File: config.mk
export PLATFORM = asap7
export DESIGN_NAME = invalidate_queue
export DESIGN_NICKNAME = d
export VERILOG_FILES = /design/src/rtl/invalidate_queue_pkg.sv /design/src/rtl/invalidate_queue_inv_fifo.sv /design/src/rtl/invalidate_queue.sv
export SDC_FILE = /design/constraint.sdc
export NUM_CORES = 1
export LEC_CHECK = 0
export ABC_AREA = 1
export BUFFER_PORTS_ARGS = -buffer_cell BUFx2_ASAP7_75t_R
export CAP_MARGIN = 20
export CORE_MARGIN = 2.5
export CORE_UTILIZATION = 55
export CORNER = BC
export CTS_BUF_LIST = BUFx8_ASAP7_75t_R
export CTS_CLUSTER_SIZE = 8
export DETAILED_ROUTE_END_ITERATION = 8
export GPL_TIMING_DRIVEN = 0
export PLACE_DENSITY_LB_ADDON = 0.05
export SKIP_CTS_REPAIR_TIMING = 1
export SLEW_MARGIN = 0
export SYNTH_ARGS = -nofsm -noshare
export SYNTH_HDL_FRONTEND = slang
export SYNTH_SLANG_ARGS = --single-unit
export TNS_END_PERCENT = 5
File: constraint.sdc
# times in ps, capacitances in fF
create_clock -name clock -period 470 [get_ports clock]
set_input_delay 23.5 -clock clock [delete_from_list [all_inputs] [get_ports clock]]
set_output_delay 23.5 -clock clock [all_outputs]
set_load 2 [all_outputs]
File: src/rtl/invalidate_queue_pkg.sv
// Shared types and helpers for the invalidate queue: FSM states and the
// saturating hit counter.
package invalidate_queue_pkg;

    localparam int CNT_W = 16;
    localparam logic [CNT_W-1:0] CNT_MAX = '1;

    typedef enum logic [1:0] {
        INVQ_IDLE   = 2'd0,
        INVQ_LOOKUP = 2'd1,
        INVQ_CLEAR  = 2'd2
    } invq_state_t;

    function automatic logic [CNT_W-1:0] sat_inc(input logic [CNT_W-1:0] value);
        return (value == CNT_MAX) ? value : value + 1'b1;
    endfunction

endpackage

File: src/rtl/invalidate_queue_inv_fifo.sv
// Circular FIFO of cache-line addresses; also exposes every slot and its
// valid bit so the owner can compare against all queued lines at once.
module inv_fifo
    import invalidate_queue_pkg::*;
#(
    parameter int DEPTH = 4,
    parameter int WIDTH = 14
) (
    input  logic                   clock,
    input  logic                   reset,
    input  logic                   push,
    input  logic                   pop,
    input  logic [WIDTH-1:0]       din,
    output logic [WIDTH-1:0]       head,
    output logic                   full,
    output logic                   empty,
    output logic [DEPTH-1:0]       entry_valid,
    output logic [DEPTH*WIDTH-1:0] entries
);

    localparam int PTR_W = $clog2(DEPTH);

    logic [WIDTH-1:0] mem [DEPTH];
    logic [PTR_W-1:0] wr_ptr;
    logic [PTR_W-1:0] rd_ptr;
    logic [PTR_W:0]   count;
    logic             do_push;
    logic             do_pop;

    assign full    = (count == (PTR_W+1)'(DEPTH));
    assign empty   = (count == '0);
    assign do_push = push && !full;
    assign do_pop  = pop && !empty;
    assign head    = mem[rd_ptr];

    // Pointers wrap naturally because DEPTH is a power of two.
    always_ff @(posedge clock) begin
        if (reset) begin
            wr_ptr      <= '0;
            rd_ptr      <= '0;
            count       <= '0;
            entry_valid <= '0;
        end else begin
            if (do_push) begin
                wr_ptr              <= wr_ptr + 1'b1;
                entry_valid[wr_ptr] <= 1'b1;
            end
            if (do_pop) begin
                rd_ptr              <= rd_ptr + 1'b1;
                entry_valid[rd_ptr] <= 1'b0;
            end
            if (do_push && !do_pop)
                count <= count + 1'b1;
            else if (do_pop && !do_push)
                count <= count - 1'b1;
        end
    end

    always_ff @(posedge clock) begin
        if (do_push)
            mem[wr_ptr] <= din;
    end

    for (genvar i = 0; i < DEPTH; i++) begin : g_flat
        assign entries[i*WIDTH +: WIDTH] = mem[i];
    end

endmodule

File: src/rtl/invalidate_queue.sv
// Per-cache invalidate queue: buffers coherence invalidates and drains them
// into the tag array around CPU traffic. Optional INVQ_MERGE_EN drops pushes
// whose line is already queued.
module invalidate_queue
    import invalidate_queue_pkg::*;
#(
    parameter int ADDR_W   = 16,
    parameter int OFFSET_W = 2,
    parameter int INDEX_W  = 6,
    parameter int DEPTH    = 4,
    localparam int TAG_W   = ADDR_W - INDEX_W - OFFSET_W
) (
    input  logic               clock,
    input  logic               reset,
    input  logic               inv_valid,
    input  logic [ADDR_W-1:0]  inv_addr,
    output logic               inv_ready,
    input  logic               cpu_tag_busy,
    input  logic [ADDR_W-1:0]  cpu_addr,
    output logic               inv_pending,
    output logic               tag_rd_en,
    output logic [INDEX_W-1:0] tag_rd_index,
    input  logic [TAG_W-1:0]   tag_rd_tag,
    input  logic               tag_rd_valid,
    output logic               tag_clr_en,
    output logic [INDEX_W-1:0] tag_clr_index,
    output logic [CNT_W-1:0]   inv_hit_count
);

    localparam int LINE_W = ADDR_W - OFFSET_W;

    invq_state_t state, next_state;

    logic [LINE_W-1:0]       push_line;
    logic [LINE_W-1:0]       cpu_line;
    logic [LINE_W-1:0]       head_line;
    logic [INDEX_W-1:0]      head_index;
    logic [TAG_W-1:0]        head_tag;
    logic                    fifo_push;
    logic                    fifo_pop;
    logic                    full;
    logic                    empty;
    logic [DEPTH-1:0]        entry_valid;
    logic [DEPTH*LINE_W-1:0] entries;
    logic                    pending_hit;
    logic                    merge_hit;
    logic                    lookup_hit;
    logic                    cnt_inc;
    logic                    unused_offset;

    // Offsets never take part in invalidation, so only the line is stored.
    assign push_line     = inv_addr[ADDR_W-1:OFFSET_W];
    assign cpu_line      = cpu_addr[ADDR_W-1:OFFSET_W];
    assign unused_offset = ^{inv_addr[OFFSET_W-1:0], cpu_addr[OFFSET_W-1:0]};
    assign head_index    = head_line[INDEX_W-1:0];
    assign head_tag      = head_line[LINE_W-1:INDEX_W];

    assign inv_ready     = !full;
    assign inv_pending   = pending_hit;
    assign tag_rd_index  = head_index;
    assign tag_clr_index = head_index;
    assign lookup_hit    = tag_rd_valid && (tag_rd_tag == head_tag);

    // The head stays in the FIFO until popped, so LOOKUP/CLEAR entries are covered.
    always_comb begin
        pending_hit = 1'b0;
        merge_hit   = 1'b0;
        for (int i = 0; i < DEPTH; i++) begin
            if (entry_valid[i] && (entries[i*LINE_W +: LINE_W] == cpu_line))
                pending_hit = 1'b1;
            if (entry_valid[i] && (entries[i*LINE_W +: LINE_W] == push_line))
                merge_hit = 1'b1;
        end
    end

`ifdef INVQ_MERGE_EN
    assign fifo_push = inv_valid && inv_ready && !merge_hit;
`else
    assign fifo_push = inv_valid && inv_ready;
    logic unused_merge;
    assign unused_merge = merge_hit;
`endif

    inv_fifo #(
        .DEPTH (DEPTH),
        .WIDTH (LINE_W)
    ) u_fifo (
        .clock       (clock),
        .reset       (reset),
        .push        (fifo_push),
        .pop         (fifo_pop),
        .din         (push_line),
        .head        (head_line),
        .full        (full),
        .empty       (empty),
        .entry_valid (entry_valid),
        .entries     (entries)
    );

    always_ff @(posedge clock) begin
        if (reset)
            state <= INVQ_IDLE;
        else
            state <= next_state;
    end

    always_comb begin
        next_state = state;
        tag_rd_en  = 1'b0;
        tag_clr_en = 1'b0;
        fifo_pop   = 1'b0;
        cnt_inc    = 1'b0;
        case (state)
            INVQ_IDLE: begin
                if (!empty && !cpu_tag_busy) begin
                    tag_rd_en  = 1'b1;
                    next_state = INVQ_LOOKUP;
                end
            end
            INVQ_LOOKUP: begin
                if (lookup_hit) begin
                    next_state = INVQ_CLEAR;
                end else begin
                    fifo_pop   = 1'b1;
                    next_state = INVQ_IDLE;
                end
            end
            INVQ_CLEAR: begin
                // The CPU owns the port; the clear simply waits for a free cycle.
                if (!cpu_tag_busy) begin
                    tag_clr_en = 1'b1;
                    fifo_pop   = 1'b1;
                    cnt_inc    = 1'b1;
                    next_state = INVQ_IDLE;
                end
            end
            default: next_state = INVQ_IDLE;
        endcase
    end

    always_ff @(posedge clock) begin
        if (reset)
            inv_hit_count <= '0;
        else if (cnt_inc)
            inv_hit_count <= sat_inc(inv_hit_count);
    end

endmodule
==> flow_metrics.env, run 1 <==
export IMPL_status="complete, no violations"
export IMPL_clkPwrFrac_pct=20.1
export IMPL_port_buffers=72
export IMPL_cp_slowest_cell="DFFHQNx1"
export IMPL_crit_fanout=10
export IMPL_worstHoldEndpoint="u_fifo.rd_ptr[0]"
export IMPL_grt_pass1_wl_um=3100
export IMPL_p_int_mw=0.642
export IMPL_synth_comb_area_leader="compound AO/OA/AOI/OAI gates"
export IMPL_drc_errors=0
export IMPL_timing_critical_path_mode_cell="NAND2x1"
export IMPL_hold_class="in2reg"
export IMPL_max_freq_mhz=3790
export IMPL_cp_end_kind="flop"
export IMPL_crit_arrival_ps=298
export IMPL_synth_seq_cells=87
export IMPL_netlist_area_um2=81.3
export IMPL_p_leak_nw=55.7
export IMPL_synth_warnings=1
export IMPL_rsz0062_at_grt="no"
export IMPL_synthCells=694
export IMPL_synth_distinct_cells=41
export IMPL_whs_path_depth=3
export IMPL_dp_cells=854
export IMPL_cpPeakStageDelay_ps=39
export IMPL_ff2ff_setup_slack_ps=206
export IMPL_drive_gt1_share_pct=25.8
export IMPL_worst_slack_ps=206
export IMPL_clock_sinks=87
export IMPL_drtIter0Drc=166
export IMPL_switchingPower_mw=0.345
export IMPL_drv_cap=0
export IMPL_via_per_inst=7.25
export IMPL_die_h_um=17.2
export IMPL_grt_pass1_vias=5782
export IMPL_grt_use_total_pct=8.29
export IMPL_startpoint_type="flop"
export IMPL_cts_buffers=9
export IMPL_dieArea_um2=294
export IMPL_antenna_cells=0
export IMPL_crit_type="reg2reg"
export IMPL_clockBufferDepth=2
export IMPL_antenna_left=0
export IMPL_first_pass_iters=4
export IMPL_gr_total_overflow=0
export IMPL_period_needed_ps=264
export IMPL_syn_avg_cell_area_um2=0.117
export IMPL_crit_chain="BUFx6f -> INVx5 -> BUFx12f -> NAND2x1 -> AOI21x1 -> OAI21x1 -> NAND2x1 -> NOR2x1 -> NAND2x1 -> NOR2x1 -> AOI21x1 -> OAI21x1 -> NAND3x1 -> NAND2x1 -> AND2x2 -> NOR2x2"
export IMPL_cp_required_ps=505
export IMPL_maxSlewViolCount=0
export IMPL_grt_max_degree=15
export IMPL_cts_max_level=3
export IMPL_wl_per_cell_um=2.34
export IMPL_setup_viol=0
export IMPL_wirelength_um=2060
export IMPL_finalCritPeriodShare_pct=56.1
export IMPL_slew_headroom_pct=83.7
export IMPL_dp_slack_ps=203
export IMPL_power_frac_seq_pct=44.7
export IMPL_dieWidth_um=17.2
export IMPL_setup_tns_ps=0
export IMPL_whs_ps=2.84
export IMPL_synthAdderAreaFrac_pct=0
export IMPL_synthesis_nets=739
export IMPL_finalWeightedCongestion=0.672
export IMPL_syn2layout_area_growth_pct=12.9
export IMPL_nNetsFinal=831
export IMPL_power_frac_comb_pct=35.2
export IMPL_clock_latency_ps=43
export IMPL_power_density_nw_per_um2=10700
export IMPL_dp_hpwl_um=1630
export IMPL_cts_tree="done"
export IMPL_r2r_cells=16
export IMPL_io_pins=77
export IMPL_final_util_pct=63.9
export IMPL_swShare_pct=34.9
export IMPL_r2r_end="u_fifo.count[2]"
export IMPL_synth_simple_area_share_pct=26.0
export IMPL_final_cells=879
export IMPL_worst_slew_pin_slew_ps=52.3
export IMPL_clkTransAtPathRegs_ps=14
export IMPL_cts_root_buf="BUFx8"
export IMPL_hold_viol=0
export IMPL_vias=6375
export IMPL_synth_compound_area_share_pct=27.6
export IMPL_synthXorXnorAreaFrac_pct=4.39
export IMPL_fp_coreArea_um2=144
export IMPL_core_rowCount=44
export IMPL_ys_seq_area_share_pct=31.2
export IMPL_vdd_drop_max_uv=2780
export IMPL_start_util_pct=56.6
export IMPL_clock_skew_ps=2.79
export IMPL_hp_start="reset"
-- per-stage QoR --
step	instance area (um2)	power (mW)
floorplan	81.3	0.724
global placement	89.1	0.789
detailed placement	89.1	0.791
CTS	91.2	0.983
global route	91.8	1.01
finish	91.8	0.986
-- power groups by stage --
stage | combinational (mW) | sequential [mW] | clock (mW)
after CTS | 0.345 | 0.440 | 0.199
after global placement | 0.342 | 0.448 | 0
after floorplan | 0.288 | 0.436 | 0
after global routing | 0.362 | 0.444 | 0.208
after detailed placement | 0.343 | 0.448 | 0
final | 0.347 | 0.441 | 0.198
-- cells in the mapped netlist, drive strengths merged --
library cell  count  area share [%]
BUF              35             4.2
AND3             32             3.6
AND5              3            0.43
OR4               1            0.13
NOR2             87              10
AO22             16             2.6
OAI22             1            0.18
AO221             7             1.3
OA21             18             2.3
XNOR2             3            0.59
NAND3             6             1.2
OR5               4            0.57
AND4              6            0.75
NAND2            67             7.4
XOR2             19             3.8
OR2               1            0.11
AOI211            1            0.22
INV             120             6.6
AND2             14             1.6
OA211             1            0.14
AOI21            23             3.3
NOR3              1            0.20
DFFHQN           87              31
AOI22            10             1.8
AO21             93              10
OAI21            34             4.9
AOI221            4             1.0
-- metal layers --
metal / global-route usage [%] / vias up / wire [um]
M1: - / 2443 / -
M2: 19.1 / 3421 / 789
M3: 15.5 / 441 / 925
M4: 2.62 / 70 / 251
M5: 3.07 / 0 / 88
M6: 0 / 0 / 0
M7: 0 / - / 0
-- layout make-up --
| cell class | instances | area (um2) |
|---|---|---|
| multi-input combinational | 452 | 47.2 |
| tap | 88 | 2.57 |
| sequential | 87 | 25.4 |
| clock inverter | 7 | 0.481 |
| buffer | 35 | 3.38 |
| timing repair buffer | 81 | 5.90 |
| inverter | 120 | 5.39 |
| clock buffer | 9 | 1.57 |
| fill | 821 | 51.9 |
-- cells by family after synthesis --
kind of cell / after synthesis
AND/OR/NAND/NOR: 222
XOR/XNOR: 22
buffers and inverters: 155
flip-flops: 87
AO/OA/AOI/OAI: 208
-- registers in the layout, summed over array words and instances (netlist names), named ones only --
register            flops
state                   2
u_fifo.mem             56
u_fifo.wr_ptr           2
u_fifo.rd_ptr           2
u_fifo.count            3
u_fifo.entry_valid      4
inv_hit_count          16
-- worst max path at each step --
stage                          start  slack [ps]  depth (start not counted)                to
floorplan           inv_hit_count[0]         224                         12  inv_hit_count[6]
global placement                flop         205                         16   u_fifo.count[2]
detailed placement              flop         203                         16   u_fifo.count[2]
CTS                             flop         207                         16   u_fifo.count[2]
global route                    flop         193                         16   u_fifo.count[2]
finish                          flop         206                         16   u_fifo.count[2]
-- critical path, delay by kind of cell, from the launching register on --
| kind | cells | cell delay [ps] |
|---|---|---|
| simple gates | 9 | 107 |
| compound gates | 4 | 55 |
| buf+inv | 3 | 46 |
| flops | 1 | 39 |
-- layout by cell type, fill, tap and decap left out, drive strengths merged --
cell	netlist	final
AND2	14	14
AND3	32	32
AND4	6	6
AND5	3	3
AO21	93	93
AO22	16	16
AO221	7	7
AOI21	23	23
AOI211	1	1
AOI22	10	10
AOI221	4	4
BUF	35	125
DFFHQN	87	87
INV	120	127
NAND2	67	67
NAND3	6	6
NOR2	87	87
NOR3	1	1
OA21	18	18
OA211	1	1
OAI21	34	34
OAI22	1	1
OR2	1	1
OR4	1	1
OR5	4	4
XNOR2	3	3
XOR2	19	19
(Power assumes the default switching activity.)
==> run 2: changes to the inputs <==
- clock period: 470 -> 222 ps (I/O delays scaled with it)
==> run 2 against run 1 <==
The run now ends with setup timing unresolved. Clock skew fell by 0.095 ps. Sequential share of layout area is 0.79 points lower. Flip-flop and latch count is the same. Power increased by 120%. Utilization grew 1.9 points. Critical path type unchanged. Critical endpoint unchanged. Global-route usage about the same. Critical path depth is the same. Sequential power increased by 110%.
==> flow_metrics.env, run 2 (synthesis gave the netlist of run 1 again) <==
export IMPL_wl_m4_um=269
export IMPL_core_rowCount=44
export IMPL_cp_required_ps=256
export IMPL_p_leak_nw=58.9
export IMPL_drv_cap=0
export IMPL_dieWidth_um=17.2
export IMPL_slew_headroom_pct=83.8
export IMPL_crit_fanout=6
export IMPL_rsz0062_at_grt="yes"
export IMPL_worst_slew_pin_slew_ps=51.7
export IMPL_hold_class="in2reg"
export IMPL_period_needed_ps=261
export IMPL_setup_viol=32
export IMPL_clock_latency_ps=42
export IMPL_clockBufferDepth=2
export IMPL_multi_input_comb_area_um2=47.6
export IMPL_finalWeightedCongestion=0.670
export IMPL_die_h_um=17.2
export IMPL_maxSlewViolCount=0
export IMPL_max_freq_mhz=3840
export IMPL_grt_use_total_pct=8.33
export IMPL_cts_max_level=3
export IMPL_cts_buffers=9
export IMPL_io_pins=77
export IMPL_vdd_drop_max_uv=5680
export IMPL_nFillCells=813
export IMPL_dieArea_um2=294
export IMPL_via_per_inst=7.15
export IMPL_nNetsFinal=854
export IMPL_finalCritPeriodShare_pct=117
export IMPL_setup_tns_ps=-745
export IMPL_largest_register_ffs=56
export IMPL_wl_per_cell_um=2.31
export IMPL_syn2layout_area_growth_pct=16.4
export IMPL_drive_gt1_share_pct=28.9
export IMPL_layout_common_cells="INVx1 (115), BUFx2 (113), AO21x1 (92)"
export IMPL_status="finished, violations left"
export IMPL_hold_viol=0
export IMPL_seqCellArea_um2=25.4
export IMPL_dp_slack_ps=-43.9
export IMPL_crit_arrival_ps=295
export IMPL_drc_errors=0
export IMPL_top_register="u_fifo.mem"
export IMPL_grt_max_degree=14
export IMPL_violations="setup timing"
export IMPL_grt_pass1_wl_um=3110
export IMPL_wirelength_um=2080
export IMPL_crit_type="reg2reg"
export IMPL_worst_slack_ps=-38.5
export IMPL_drtIter0Drc=140
export IMPL_start_util_pct=56.6
export IMPL_final_common_cell="INVx1"
export IMPL_post_dp_cell_area_um2=89.2
export IMPL_cp_end_kind="flop"
export IMPL_clock_skew_ps=2.69
export IMPL_antenna_cells=0
export IMPL_gr_total_overflow=0
export IMPL_cts_tree="done"
export IMPL_drt_m2_wl_um=781
export IMPL_first_pass_iters=4
export IMPL_stdcell_area_um2=94.6
export IMPL_startpoint_type="flop"
export IMPL_reg_top3="u_fifo.mem: 56 flops, inv_hit_count: 16 flops, u_fifo.entry_valid: 4 flops"
export IMPL_clock_sinks=87
export IMPL_m3_length_um=951
export IMPL_vias=6440
export IMPL_cts_root_buf="BUFx8"
export IMPL_port_buffers=72
export IMPL_fp_coreArea_um2=144
export IMPL_grt_pass1_vias=5775
export IMPL_dp_hpwl_um=1640
export IMPL_power_density_nw_per_um2=22400
export IMPL_antenna_left=0
export IMPL_clkTransAtPathRegs_ps=13
[run 2: cell count changes in the layout (fill, tap and decap cells not counted), moves of 2 or more]
cell	previous run	this run
BUFx3	2	11
NAND2x2	3	6
NOR2x2	9	11
NAND2x1	64	61
BUFx2	105	113
BUFx6f	4	9
NOR2x1	78	76
[run 2: worst paths after layout]
path / start / end / slack [ps] / cells after the start
min: reset / u_fifo.rd_ptr[0] / 2 / 4
max reg2reg: flop / u_fifo.count[2] / -39 / 16
max: flop / u_fifo.count[2] / -39 / 16
min reg2reg: inv_hit_count[14] / inv_hit_count[14] / 37 / 1
[run 2: per-stage QoR]
stage / utilization, % / instances / power [mW] / hold slack, ps
detailed placement: 62.1 / 854 / 1.68 / 28.1
global route: 65.8 / 901 / 2.18 / 1.27
floorplan: - / 694 / 1.53 / 14.7
global placement: 62.1 / 854 / 1.67 / 28.0
finish: 65.8 / 901 / 2.12 / 2.48
CTS: 63.5 / 869 / 2.09 / -18.4
[run 2: layout make-up]
type / instances / area share [%]
Sequential cell: 87 / 26.8
Inverter: 120 / 5.75
Timing Repair Buffer: 104 / 8.26
Tap cell: 88 / 2.71
Clock inverter: 5 / 0.339
Multi-Input combinational cell: 452 / 50.4
Buffer: 35 / 3.90
Clock buffer: 10 / 1.85
[run 2: power by group]
part           switching, mW  total (mW)  internal, mW  leakage, nW
logic                  0.378       0.757         0.379         43.4
registers              0.139       0.936         0.797         13.8
clock network          0.214       0.427         0.213         1.72
[run 2: layer usage]
metal / part of all wire (%) / up-vias / GRT usage (%)
M1: - / 2488 / -
M4: 13 / 67 / 2.91
M3: 46 / 460 / 15.5
M7: 0 / - / 0
M6: 0 / 0 / 0
M5: 4.0 / 0 / 2.95
M2: 37 / 3425 / 19.1
[run 2: critical path, stage by stage (launching register included)]
cell and delay [ps]:
DFFHQNx1 39, BUFx6f 19, INVx6 9, BUFx12f 14, NAND2x1 8, AOI21x1 11, OAI21x1 11, NAND2x1 13
NOR2x1 11, NAND2x1 10, NOR2x1 14, AOI21x1 12, OAI21x1 18, NAND3x1 19, NAND2x1 10, AND2x2 19
NOR2x2 7
